--- src/rtl/rs232_tx_pkg.sv ---
// Shared RS232 frame definitions: FSM encoding, frame geometry and the parity rule.
// The receive side of the controller uses the same frame format.
package rs232_tx_pkg;

    typedef enum logic [2:0] {
        ST_IDLE   = 3'd0,
        ST_START  = 3'd1,
        ST_DATA   = 3'd2,
        ST_PARITY = 3'd3,
        ST_STOP   = 3'd4
    } tx_state_t;

    localparam int   RS232_DATA_BITS  = 8;
    localparam int   RS232_FRAME_BITS = 11;
    localparam logic RS232_PARITY_ODD = 1'b1;

    // Parity bit that makes data plus parity hold an odd number of ones.
    function automatic logic parity_bit(input logic [RS232_DATA_BITS-1:0] d);
        return RS232_PARITY_ODD ? ~^d : ^d;
    endfunction

endpackage

--- src/rtl/rs232_tx_fifo.sv ---
// Byte FIFO ahead of the serializer: synchronous write, head read straight from the
// storage registers, extra pointer MSB distinguishes full from empty.
module rs232_tx_fifo
    import rs232_tx_pkg::*;
#(
    parameter int DEPTH = 4
) (
    input  logic                       clk,
    input  logic                       rst,
    input  logic                       push,
    input  logic                       pop,
    input  logic [RS232_DATA_BITS-1:0] wdata,
    output logic [RS232_DATA_BITS-1:0] head,
    output logic                       full,
    output logic                       empty
);
    localparam int AW = $clog2(DEPTH);

    logic [AW:0]                  wr_ptr;
    logic [AW:0]                  rd_ptr;
    logic [RS232_DATA_BITS-1:0]   mem [DEPTH];

    assign full  = (wr_ptr[AW] != rd_ptr[AW]) && (wr_ptr[AW-1:0] == rd_ptr[AW-1:0]);
    assign empty = (wr_ptr == rd_ptr);
    assign head  = mem[rd_ptr[AW-1:0]];

    always_ff @(posedge clk or posedge rst) begin
        if (rst) begin
            wr_ptr <= '0;
            rd_ptr <= '0;
        end else begin
            if (push && !full)
                wr_ptr <= wr_ptr + (AW+1)'(1);
            if (pop && !empty)
                rd_ptr <= rd_ptr + (AW+1)'(1);
        end
    end

    // Storage needs no reset: only slots between the pointers are ever read.
    always_ff @(posedge clk) begin
        if (push && !full)
            mem[wr_ptr[AW-1:0]] <= wdata;
    end

endmodule

--- src/rtl/rs232_tx.sv ---
// RS232 transmit engine: buffers bytes and sends start, 8 data bits MSB first,
// odd parity and stop, one bit per clk_rs232_en strobe.
module rs232_tx
    import rs232_tx_pkg::*;
#(
    parameter int FIFO_DEPTH = 4
) (
    input  logic                       clk,
    input  logic                       rst,
    input  logic                       clk_rs232_en,
    input  logic                       send_word,
    input  logic [RS232_DATA_BITS-1:0] data_rs232_out,
    output logic                       ready,
    output logic                       busy,
    output logic                       overflow,
    output logic                       tx
);
    tx_state_t                  state;
    logic [RS232_DATA_BITS-1:0] shreg;
    logic [2:0]                 bit_cnt;
    logic                       par;
    logic [RS232_DATA_BITS-1:0] head;
    logic                       full;
    logic                       empty;
    logic                       push;
    logic                       pop;

    assign ready = ~full;
    assign push  = send_word & ready;
    // A new frame may only begin from IDLE or at the closing strobe of STOP.
    assign pop   = clk_rs232_en & ~empty & ((state == ST_IDLE) | (state == ST_STOP));

    rs232_tx_fifo #(.DEPTH(FIFO_DEPTH)) u_fifo (
        .clk   (clk),
        .rst   (rst),
        .push  (push),
        .pop   (pop),
        .wdata (data_rs232_out),
        .head  (head),
        .full  (full),
        .empty (empty)
    );

    always_ff @(posedge clk or posedge rst) begin
        if (rst) begin
            state    <= ST_IDLE;
            tx       <= 1'b1;
            shreg    <= '0;
            bit_cnt  <= '0;
            par      <= 1'b0;
            busy     <= 1'b0;
            overflow <= 1'b0;
        end else begin
            overflow <= overflow | (send_word & ~ready);
            // Busy stays up unless the line is about to go idle with nothing queued.
            busy     <= push | ~empty |
                        ((state != ST_IDLE) & ~((state == ST_STOP) & clk_rs232_en));
            if (clk_rs232_en) begin
                case (state)
                    ST_IDLE, ST_STOP: begin
                        if (!empty) begin
                            shreg <= head;
                            par   <= parity_bit(head);
                            tx    <= 1'b0;
                            state <= ST_START;
                        end else begin
                            tx    <= 1'b1;
                            state <= ST_IDLE;
                        end
                    end
                    ST_START: begin
                        tx      <= shreg[7];
                        shreg   <= {shreg[6:0], 1'b0};
                        bit_cnt <= 3'd7;
                        state   <= ST_DATA;
                    end
                    ST_DATA: begin
                        if (bit_cnt == 3'd0) begin
                            tx    <= par;
                            state <= ST_PARITY;
                        end else begin
                            tx      <= shreg[7];
                            shreg   <= {shreg[6:0], 1'b0};
                            bit_cnt <= bit_cnt - 3'd1;
                        end
                    end
                    ST_PARITY: begin
                        tx    <= 1'b1;
                        state <= ST_STOP;
                    end
                    default: begin
                        tx    <= 1'b1;
                        state <= ST_IDLE;
                    end
                endcase
            end
        end
    end

endmodule
--- config.mk ---
export PLATFORM = asap7
export DESIGN_NAME = rs232_tx
export DESIGN_NICKNAME = d
export VERILOG_FILES = /design/src/rtl/rs232_tx_pkg.sv /design/src/rtl/rs232_tx_fifo.sv /design/src/rtl/rs232_tx.sv
export SDC_FILE = /design/constraint.sdc
export NUM_CORES = 1
export LEC_CHECK = 0
export ABC_AREA = 1
export BUFFER_PORTS_ARGS = -buffer_cell BUFx2_ASAP7_75t_R
export CAP_MARGIN = 25
export CORE_ASPECT_RATIO = 0.7
export CORE_MARGIN = 1.2
export CORE_UTILIZATION = 41
export CORNER = BC
export DETAILED_ROUTE_END_ITERATION = 16
export GPL_ROUTABILITY_DRIVEN = 0
export SETUP_SLACK_MARGIN = 20.0
export SLEW_MARGIN = 40
export SYNTH_ARGS = -nofsm -noshare
export SYNTH_HDL_FRONTEND = slang
export SYNTH_SLANG_ARGS = --single-unit
--- constraint.sdc ---
# times in ps, capacitances in fF
create_clock -name clk -period 215 [get_ports clk]
set_input_delay 64.5 -clock clk [delete_from_list [all_inputs] [get_ports clk]]
set_output_delay 64.5 -clock clk [all_outputs]
set_load 3 [all_outputs]
; After elaboration in Yosys (flattened, before gate mapping)
; Memory sizes are Yosys's and may differ from the RTL's.
; Cells that the tools add are included.
[classes]
add_sub_neg = 3
eq_ne = 10
muxes = 13
bitwise_logic = 13
reduce_logical = 16
[op_table]
columns = cell, n
row1 = $pmux W8 S3, 1
row2 = $mux W8, 2
row3 = $pmux W3 S4, 1
row4 = $reduce_xnor A8 Y1, 1
row5 = $add A3 B1 Y3 const B, 2
row6 = $and A1 B1 Y1, 6
row7 = $eq A3 B2 Y1 const B, 2
row8 = $logic_not A3 Y1, 2
row9 = $mux W3, 2
row10 = $ne A2 B2 Y1 const B, 3
row11 = $pmux W3 S2, 1
row12 = $reduce_and A3 Y1, 2
row13 = $reduce_bool A3 Y1, 2
row14 = $mux W1, 5
row15 = $or A1 B1 Y1, 4
row16 = $reduce_and A4 Y1, 1
row17 = $eq A3 B1 Y1 const B, 1
row18 = $eq A3 B3 Y1, 1
row19 = $eq A3 B3 Y1 const B, 1
row20 = $logic_and A1 B1 Y1, 3
row21 = $not A1 Y1, 3
row22 = $pmux W1 S3, 1
row23 = $sub A3 B1 Y3 const B, 1
row24 = $eq A2 B2 Y1, 1
row25 = 5 further kinds, 6
[word_totals]
regBits = 24
mem_bits_rw = 32
out_inout_bits = 4
wordCells = 65
memories = 1
[memory_table]
columns = memory, depth, word_bits, read_ports, rd_clocked_by_memory_dff, wr, line_no
row1 = u_fifo.mem, 4, 8, 1, 0, 1, rs232_tx_fifo.sv:21  ; logic [RS232_DATA_BITS-1:0] mem [DEPTH];

; Depth between registers and ports, before layout
; Gate-level depths: netlist (run 1).
[logic_depth]
depth_word = 7
ltp_mapped = 10

; Modules after synthesis
; Synthesis (run 1) repeated with hierarchy kept, for this count alone.
[unflattened]
cells_unflattened = 404
area_unflattened_um2 = 54.617
[modules_own_cells]
columns = mod, n_inst, cells_per_inst, area_each_um2, seq_area_each_um2
row1 = rs232_tx_fifo, 1, 272, 36.537, 11.606
row2 = rs232_tx, 1, 132, 18.079, 6.823

; Worst setup path before layout (run 1)
; Ideal clock, no wire load.
[synth_path]
path_kind = register -> register
from = reg u_fifo.rd_ptr[1]
to = mem u_fifo.mem[3][6]
arrival_time_ps = 205.0
required_ps = 200.0
slack_ps = -5.0
path_stages_with_launch = 11
path_buffers = 2
period_less_slack_ps = 220.0
cell_sequence = DFFASRHQNx1 BUFx12f XOR2x1 NOR2x2 NAND2x2 AND2x4 NAND2x2 NOR2x2 BUFx6f NOR2x2 AO21x2
[synth_between]
elab_chain_len = 7
[synth_rtl]
columns = element, line_no
row1 = "start, declared", rs232_tx_fifo.sv:20  ; logic [AW:0] rd_ptr;
row2 = "start signal, assigned", rs232_tx_fifo.sv:35  ; rd_ptr <= rd_ptr + (AW+1)'(1);
row3 = $eq A2 B2 Y1, rs232_tx_fifo.sv:23  ; assign full = (wr_ptr[AW] != rd_ptr[AW]) && (wr_ptr[AW-1:0] == rd_ptr[AW-1:0]);
row4 = $logic_and A1 B1 Y1, rs232_tx_fifo.sv:23
row5 = $not A1 Y1, rs232_tx.sv:28  ; assign ready = ~full;
row6 = named net ready, rs232_tx.sv:13  ; output logic ready,
row7 = $and A1 B1 Y1, rs232_tx.sv:29  ; assign push = send_word & ready;
row8 = $logic_and A1 B1 Y1, rs232_tx_fifo.sv:41  ; if (push && !full)
row9 = $mux W1, rs232_tx_fifo.sv:41
row10 = $mux W1 (not written as such), rs232_tx_fifo.sv:42  ; mem[wr_ptr[AW-1:0]] <= wdata;
row11 = "end, declared", rs232_tx_fifo.sv:21
; The timed path passes the listed nets, and every way through them passes these cells.

; Worst setup path after layout (run 1)
[layout_path]
from = reg u_fifo.wr_ptr[0]
to = out ready
[layout_between]
elab_chain_len = 3
[layout_rtl]
columns = element, line_no
row1 = "start, declared", rs232_tx_fifo.sv:19  ; logic [AW:0] wr_ptr;
row2 = "start signal, assigned", rs232_tx_fifo.sv:33  ; wr_ptr <= wr_ptr + (AW+1)'(1);
row3 = $eq A2 B2 Y1, rs232_tx_fifo.sv:23
row4 = $logic_and A1 B1 Y1, rs232_tx_fifo.sv:23
row5 = $not A1 Y1, rs232_tx.sv:28
row6 = "end, declared", rs232_tx.sv:13
; No other way between the ends.

==> impl_metrics.yaml, run 1 <==
cts:
  clk_latency_ps: 45
  clock-sinks: 56
  cts_tree: "done"
  cts_buffers: 5
  clkTransAtPathRegs_ps: 25
  h-tree-depth: 2
  cts_buffer_depth: 2
  clock-root-buffer: "BUFx4"
  hold_buffers: 0
job:
  maxCapViolations: 0
routing:
  num_vias: 2818
  drtIter0Drc: 35
  via_per_inst: 6.40
  wirelength_um: 771
  wire_per_inst_um: 1.75
  wl_m4_um: 72
  antenna_left: 0
  m3_length_um: 332
  wl_m2_um: 350
  drc: 0
  drt-pass1-iter-count: 2
sta:
  grt_setup_unrepaired: "yes"
  skew_ps: 3.32
  fmax_ghz: 4.43
  finalSetupViolations: 2
  worstMarginPinSlew_ps: 54.2
  finalCritPeriodShare: 1.05
  finalHoldViolations: 0
  slew_headroom: 0.831
  period_minus_slack_ps: 226
  maxSlewViolCount: 0
  setup_slack_ps: -10.5
floorplanning:
  rows: 31
  die-height_um: 11.0
  floorplan.initialDensity: 0.421
  ioPinCount: 16
  die-area_um2: 160
  core_um2: 102
  die_w_um: 14.6
logic_synthesis:
  yosysMostFrequentCell: "NOR2x1"
  syn_area_per_cell_um2: 0.142
  yosysWarningCount: 1
  yosysTopAreaCell: "DFFHQNx1"
  netlist_instances: 302
  ys_ff_latch: 56
  netlist_top_cells_area: "DFFHQNx1 (22%), DFFASRHQNx1 (21%), NOR2x1 (16%), AO21x1 (9.6%), OAI21x1 (7.4%)"
  ys.flop_type: "DFFHQNx1"
  syn_area_um2: 42.8
  synth_cell_types: 32
  synthArstFlopShare: 0.429
  synth_top_area_frac: 0.218
  synth_top_cells_by_count: "NOR2x1 (80), AO21x1 (47), DFFHQNx1 (32), OAI21x1 (27), DFFASRHQNx1 (24)"
  synth_seq_area_share: 0.430
setup_path:
  cp-start-kind: "register"
  crit_arrival_ps: 161
  worst-r2r-cell-count: 10
  reg2reg_to: "par"
  critPathKind: "reg2out"
  end_kind: "output port"
  r2r-start: "u_fifo.rd_ptr[0]"
  critPathMaxFanout: 4
  r2r_slack_ps: -4
  required_ps: 151
global_routing:
  gr-usage-m4: 0.0181
  grt-ovfl-total: 0
  grt_use_m3: 0.101
  grt_max_degree: 21
  grt_pass1_wl_mm: 1.22
  grt_pass1_vias: 2612
  grtUsageTotal: 0.0595
  top_usage_layer: "M2"
  use_m2: 0.158
placed_design:
  place_ws_ps: -6.63
  io_buffer_count: 15
  hpwl_um: 488
layout:
  finalCoreUtilization: 0.510
  area_growth_pct: 21.1
  num_antenna_cells: 0
  drive_gt1_frac: 0.323
  finalNetCount: 389
run_status:
  outcome: "finished, violations left"
  violations: "setup timing"
worst_hold_path:
  hold_class: "in2async"
-- per-layer routing --
metal / share of wire / vias to the layer above
M3: 0.43 / 151
M4: 0.093 / 14
M5: 0.021 / 0
M6: 0 / 0
M1: - / 1098
M7: 0 / -
M2: 0.45 / 1555
-- sequential cells by signal, summed over array words and instances, names as in the netlist --
signal and cells:
busy 1, par 1, shreg 8, overflow 1, tx 1, u_fifo.rd_ptr 3, state 3, u_fifo.wr_ptr 3
u_fifo.mem 32, bit_cnt 3
-- cell usage in the layout, fill, tap and decap left out, types with 2 or more instances in the layout --
master / count
XOR2x1: 2
AO21x2: 5
DFFASRHQNx1: 24
BUFx2: 16
AOI22x1: 2
TIEHIx1: 24
AOI21x1: 2
INVx2: 3
BUFx6f: 11
INVx1: 15
AND3x4: 2
BUFx3: 27
NOR2x1: 67
NOR2x2: 18
NAND2x1: 5
OAI21x1: 27
NAND2x2: 5
AND3x1: 4
BUFx4: 5
AO21x1: 47
XOR2x2: 12
OA21x2: 2
BUFx4f: 3
AND2x2: 4
INVx8: 2
AND3x2: 2
DFFHQNx1: 32
-- area by class of cell --
cell class / instances / area [um2]
fillers: 514 / 49.8
repair inverters: 1 / 0.146
inverters: 20 / 1.05
clock buffers: 8 / 1.14
tie cells: 24 / 1.05
flip-flops and latches: 56 / 18.4
multi-input cells: 213 / 22.7
repair buffers: 56 / 5.55
well taps: 62 / 1.81
-- through the flow --
| step | instances | instance area, um2 | hold slack, ps | TNS (ps) |
|---|---|---|---|---|
| after floorplan | 325 | 44.4 | 36.2 | -3.04 |
| final | 440 | 51.9 | 16.1 | -14.5 |
| after CTS | 435 | 50.4 | 18.2 | -14.1 |
| after global placement | 407 | 46.8 | 38.6 | -4.25 |
| after detailed placement | 407 | 46.8 | 37.9 | -39.0 |
| after global routing | 440 | 51.9 | 18.1 | -28.3 |
-- kinds of logic (layout without fill, tap and decap cells) --
| family | Yosys count | count (layout) | synth area share |
|---|---|---|---|
| xor+xnor | 16 | 16 | 0.0609 |
| buf+inv | 33 | 85 | 0.0674 |
| simple gates | 109 | 110 | 0.235 |
| compound gates | 87 | 87 | 0.205 |
| flops | 56 | 56 | 0.430 |
| other cells | 1 | 24 | 0.00102 |
-- what timing repair did --
item,in CTS,in global routing
gates resized for setup,20,21
endpoints found under the hold margin,0,0
gates cloned,3,2
setup buffers,17,3
pin swaps,17,25
setup endpoints to repair,44,43
-- worst max path at each step --
stage	startpoint	end	slack [ps]	cells past startpoint
after floorplan	u_fifo.rd_ptr[1]	u_fifo.mem[3][6]	-3	10
final	u_fifo.wr_ptr[0]	ready	-11	4
after global routing	u_fifo.wr_ptr[0]	ready	-17	4
after global placement	u_fifo.rd_ptr[0]	par	-4	8
after CTS	u_fifo.wr_ptr[0]	ready	-14	4
after detailed placement	u_fifo.rd_ptr[0]	par	-7	8
-- worst max-delay path, stage by stage, from the launching register on --
cell and delay (ps):
DFFASRHQNx1 48, XOR2x2 30, NOR2x2 10, NAND2x2 13, BUFx6f 15
Power of run 1 is left out: the tool's default activity adds up to more than one toggle a clock period on the data nets, which glitch-free logic cannot reach.
==> run 2: changes to the inputs <==
Settings changed: GPL_TIMING_DRIVEN set to 0.
==> run 2 against run 1 <==
Compared with the run above: the flow still finishes with violations (setup timing); fmax down 2.6%; first-iteration DRC count increased by 110%; non-clock buffer count increased by 4; setup slack worse by 6.0 ps; clock skew rose by 0.71 ps; core utilization up 2.1 points; register-to-register slack lost 6 ps; flip-flop and latch count unchanged; critical endpoint unchanged.
==> impl_metrics.yaml, run 2 (same netlist as run 1, synthesis figures left out) <==
run_status:
  outcome: "finished, violations left"
  violations: "setup timing"
power_and_ir_drop:
  combinationalPowerShare: 0.627
  swShare: 0.389
  p_clk_frac: 0.096
  p_int_mw: 2.05
  seqPwrFrac: 0.277
  power_mw: 3.36
  power_switching_mw: 1.31
  p_per_area_nw_per_um2: 62100
  peakVddDrop_v: 0.0146
  power.leakage_nw: 32.2
routing:
  wire_per_inst_um: 1.78
  drc: 0
  drt-pass1-iter-count: 3
  m3_length_um: 308
  drtIter0Drc: 73
  wl_m2_um: 401
  antenna_left: 0
  wirelength_um: 786
  wl_m4_um: 63
  num_vias: 2799
  via_per_inst: 6.33
sta:
  finalHoldViolations: 0
  hold-worst-slack_ps: 31.0
  finalCritPeriodShare: 1.08
  worstMarginPinSlew_ps: 156
  grt_setup_unrepaired: "yes"
  finalSetupViolations: 31
  fmax_ghz: 4.32
  slew_headroom: 0.512
  setup_slack_ps: -16.6
  maxSlewViolCount: 0
  skew_ps: 4.03
  period_minus_slack_ps: 232
setup_path:
  reg2reg_to: "par"
  required_ps: 151
  worst-r2r-cell-count: 10
  cp-start-kind: "register"
  critPathMaxFanout: 2
  r2r_slack_ps: -10
  r2r-start: "u_fifo.rd_ptr[1]"
  end_kind: "output port"
  crit_arrival_ps: 167
  critPathKind: "reg2out"
  cp-startpoint: "u_fifo.rd_ptr[1]"
layout:
  largest_reg_flops: 32
  area_growth_pct: 26.1
  finalNetCount: 391
  num_antenna_cells: 0
  multi_input_area_um2: 23.3
  fillCellCount: 532
  regArea_um2: 18.4
  layout.cells.non_filler: 442
  finalCoreUtilization: 0.531
  layout_common_cells: "NOR2x1 (51), AO21x1 (47), NOR2x2 (33)"
  final_common_cell: "NOR2x1"
  drive_gt1_frac: 0.361
cts:
  clk_latency_ps: 46
  cts_buffers: 5
  clkTransAtPathRegs_ps: 25
  clock-root-buffer: "BUFx4"
  hold_buffers: 0
  cts_tree: "done"
  h-tree-depth: 2
  cts_buffer_depth: 2
  clock-sinks: 56
global_routing:
  grtUsageTotal: 0.0625
  grt-ovfl-total: 0
  grt_max_degree: 25
  grt_pass1_wl_mm: 1.26
  grt_pass1_vias: 2547
floorplanning:
  die_w_um: 14.6
  die-height_um: 11.0
  floorplan.initialDensity: 0.421
  ioPinCount: 16
  die-area_um2: 160
  rows: 31
  core_um2: 102
placed_design:
  io_buffer_count: 14
  hpwl_um: 524
  post-place-cells: 401
worst_hold_path:
  hold_path.startpoint: "data_rs232_out[2]"
  holdPathEnd: "u_fifo.mem[1][2]"
  hold_class: "in2reg"
  hold_depth: 2
job:
  maxCapViolations: 0
[run 2: cell count changes in the layout (fill, tap and decap cells not counted), moves of 2 or more]
cell / change
NOR2x1: -16
NOR2x2: +15
BUFx3: -6
BUFx12f: +4
BUFx6f: +3
AND3x1: +2
AND3x4: -2
INVx6: +2
INVx8: -2
[run 2: worst max path at each step]
stage / cells past startpoint / end / slack (ps)
after global routing: 5 / ready / -23
after floorplan: 10 / u_fifo.mem[3][6] / -3
after CTS: 5 / ready / -17
final: 5 / ready / -17
after global placement: 10 / u_fifo.mem[3][6] / -11
after detailed placement: 10 / u_fifo.mem[3][6] / -12
[run 2: power groups by stage]
stage	logic (mW)	registers, mW	clock network [mW]
2_1_floorplan	1.59	0.906	0
3_3_place_gp	1.72	0.919	0
3_5_place_dp	1.73	0.920	0
4_1_cts	2.04	0.915	0.328
5_1_grt	2.20	0.942	0.338
6_report	2.11	0.929	0.322
[run 2: critical path: stages (launching register included)]
cell and delay [ps]:
DFFASRHQNx1 45, BUFx12 21, XOR2x1 20, NOR2x2 12, NAND2x2 8, BUFx6f 14
[run 2: area by class of cell]
class,count,area share
multi-input combinational,212,0.430
sequential,56,0.341
timing repair buffer,47,0.0883
buffer,13,0.0402
tap,62,0.0335
clock buffer,7,0.0256
inverter,20,0.0194
tie,24,0.0194
clock inverter,1,0.00189
[run 2: stage by stage]
step           setup TNS [ps]  worst slack [ps]  instance area [um2]
4_1_cts                 -30.2             -17.0                 52.8
5_1_grt                  -408             -23.1                 54.0
6_report                 -118             -16.6                 54.0
3_3_place_gp             -109             -11.4                 47.2
2_1_floorplan           -3.04             -3.04                 44.4
3_5_place_dp             -135             -12.1                 47.2
[run 2: what timing repair did]
item                                    4_1_cts  5_1_grt
endpoints found under the hold margin         0        0
cloned                                        5        0
pin swaps                                    26       12
endpoints found under the setup margin       47       47
resized for setup                            32       13
setup buffers                                22        6
[run 2: layer usage]
metal / up-vias / part of all wire / GRT usage
M6: 0 / 0 / 0
M1: 1099 / - / -
M5: 0 / 0.015 / 0.0111
M7: - / 0 / 0
M2: 1561 / 0.51 / 0.177
M3: 124 / 0.39 / 0.101
M4: 15 / 0.080 / 0.0184
Note: power is estimated with default switching activity, not from simulation.
==> run 3: changes to the inputs <==
Clock period 215 ps to 240 ps, I/O delays scaled along.
==> run 3 against run 2 <==
Compared with the run above: clock skew is 0.13 ps higher; design area is 4.2% lower; the run now ends clean; non-clock buffer count is 2 lower; critical path depth stayed put; die area stayed put.
==> impl_metrics.yaml, run 3 (same netlist as run 1, synthesis figures left out) <==
cts:
  hold_buffers: 0
  clkTransAtPathRegs_ps: 24
  cts_buffer_depth: 2
  clk_latency_ps: 46
  cts_buffers: 5
  cts_tree: "done"
  clock-sinks: 56
  clock-root-buffer: "BUFx4"
  h-tree-depth: 2
worst_hold_path:
  hold_depth: 2
  hold_class: "in2reg"
routing:
  drt-pass1-iter-count: 4
  wirelength_um: 753
  antenna_left: 0
  wl_m4_um: 57
  drtIter0Drc: 50
  via_per_inst: 6.18
  drc: 0
  m3_length_um: 322
  wl_m2_um: 360
  num_vias: 2717
  wire_per_inst_um: 1.71
floorplanning:
  die_w_um: 14.6
  die-height_um: 11.0
  die-area_um2: 160
  floorplan.initialDensity: 0.421
  rows: 31
  ioPinCount: 16
  core_um2: 102
setup_path:
  path_cells: "BUFx12 > XOR2x1 > NOR2x2 > NAND2x2 > BUFx6f"
  end_kind: "output port"
  crit_arrival_ps: 165
  timing.critical_path.buf_inv: 2
  critPathMaxFanout: 2
  path_delay_family: "flip-flops"
  required_ps: 168
  worst-r2r-cell-count: 11
  cpMaxStageDelayCell: "DFFASRHQNx1"
  critPathKind: "reg2out"
  slowest_delay_ps: 45
  cp-start-kind: "register"
  critical_path_depth: 5
sta:
  skew_ps: 4.16
  finalSetupViolations: 0
  hold-worst-slack_ps: 38.1
  grt_setup_unrepaired: "yes"
  worstMarginPinSlew_ps: 156
  period_minus_slack_ps: 237
  finalHoldViolations: 0
  finalCritPeriodShare: 0.987
  maxSlewViolCount: 0
  fmax_ghz: 4.22
  finalSetupTns_ps: 0
  slew_headroom: 0.513
layout:
  largest_reg_flops: 32
  layout_common_cells: "NOR2x1 (75), AO21x1 (47), DFFHQNx1 (32)"
  drive_gt1_frac: 0.283
  fillCellCount: 539
  final_common_cell: "NOR2x1"
  area_growth_pct: 20.8
  finalNetCount: 389
  finalCoreUtilization: 0.509
  num_antenna_cells: 0
global_routing:
  grt_pass1_wl_mm: 1.23
  grtUsageTotal: 0.0601
  grt-ovfl-total: 0
  grt_pass1_vias: 2543
  grt_max_degree: 25
placed_design:
  hpwl_um: 531
  io_buffer_count: 14
job:
  maxCapViolations: 0
run_status:
  outcome: "finished clean"
## run 3: final cells by class
type | instances | area [um2] | area share
Tie cell | 24 | 1.05 | 0.0203
Clock inverter | 2 | 0.146 | 0.00282
Tap cell | 62 | 1.81 | 0.0349
Multi-Input combinational cell | 212 | 21.8 | 0.421
Sequential cell | 56 | 18.4 | 0.356
Inverter | 20 | 1.04 | 0.0200
Clock buffer | 6 | 0.948 | 0.0183
Buffer | 13 | 2.27 | 0.0439
Timing Repair Buffer | 45 | 4.30 | 0.0831
## run 3: final timing paths
check,start,end,slack [ps]
max,u_fifo.rd_ptr[1],ready,3
min,send_word,overflow,38
max reg2reg,u_fifo.rd_ptr[0],par,17
min reg2reg,bit_cnt[2],bit_cnt[2],40
max in group asynchronous,rst,tx,122
min in group asynchronous,rst,u_fifo.wr_ptr[0],60
## run 3: stage by stage
stage	std cells	setup slack [ps]	cell area [um2]
global route	440	-2.00	51.8
finish	440	3.20	51.8
global placement	401	7.12	46.7
CTS	435	1.77	51.0
detailed placement	401	7.06	46.7
floorplan	325	20.0	43.8
## run 3: layer usage
layer  vias to the layer above  track usage  share of wire
M4                          11       0.0189          0.076
M5                           0       0.0124          0.017
M6                           0            0              0
M2                        1514        0.160           0.48
M7                           -            0              0
M3                          96        0.104           0.43
M1                        1096            -              -
## run 3: repair_timing
action	CTS	global route
gates cloned	1	0
setup buffers	25	5
endpoints found under the hold margin	0	0
endpoints found under the setup margin	14	30
pin swaps	14	14
gates resized for setup	22	4
Power of run 3 is left out for the same reason.
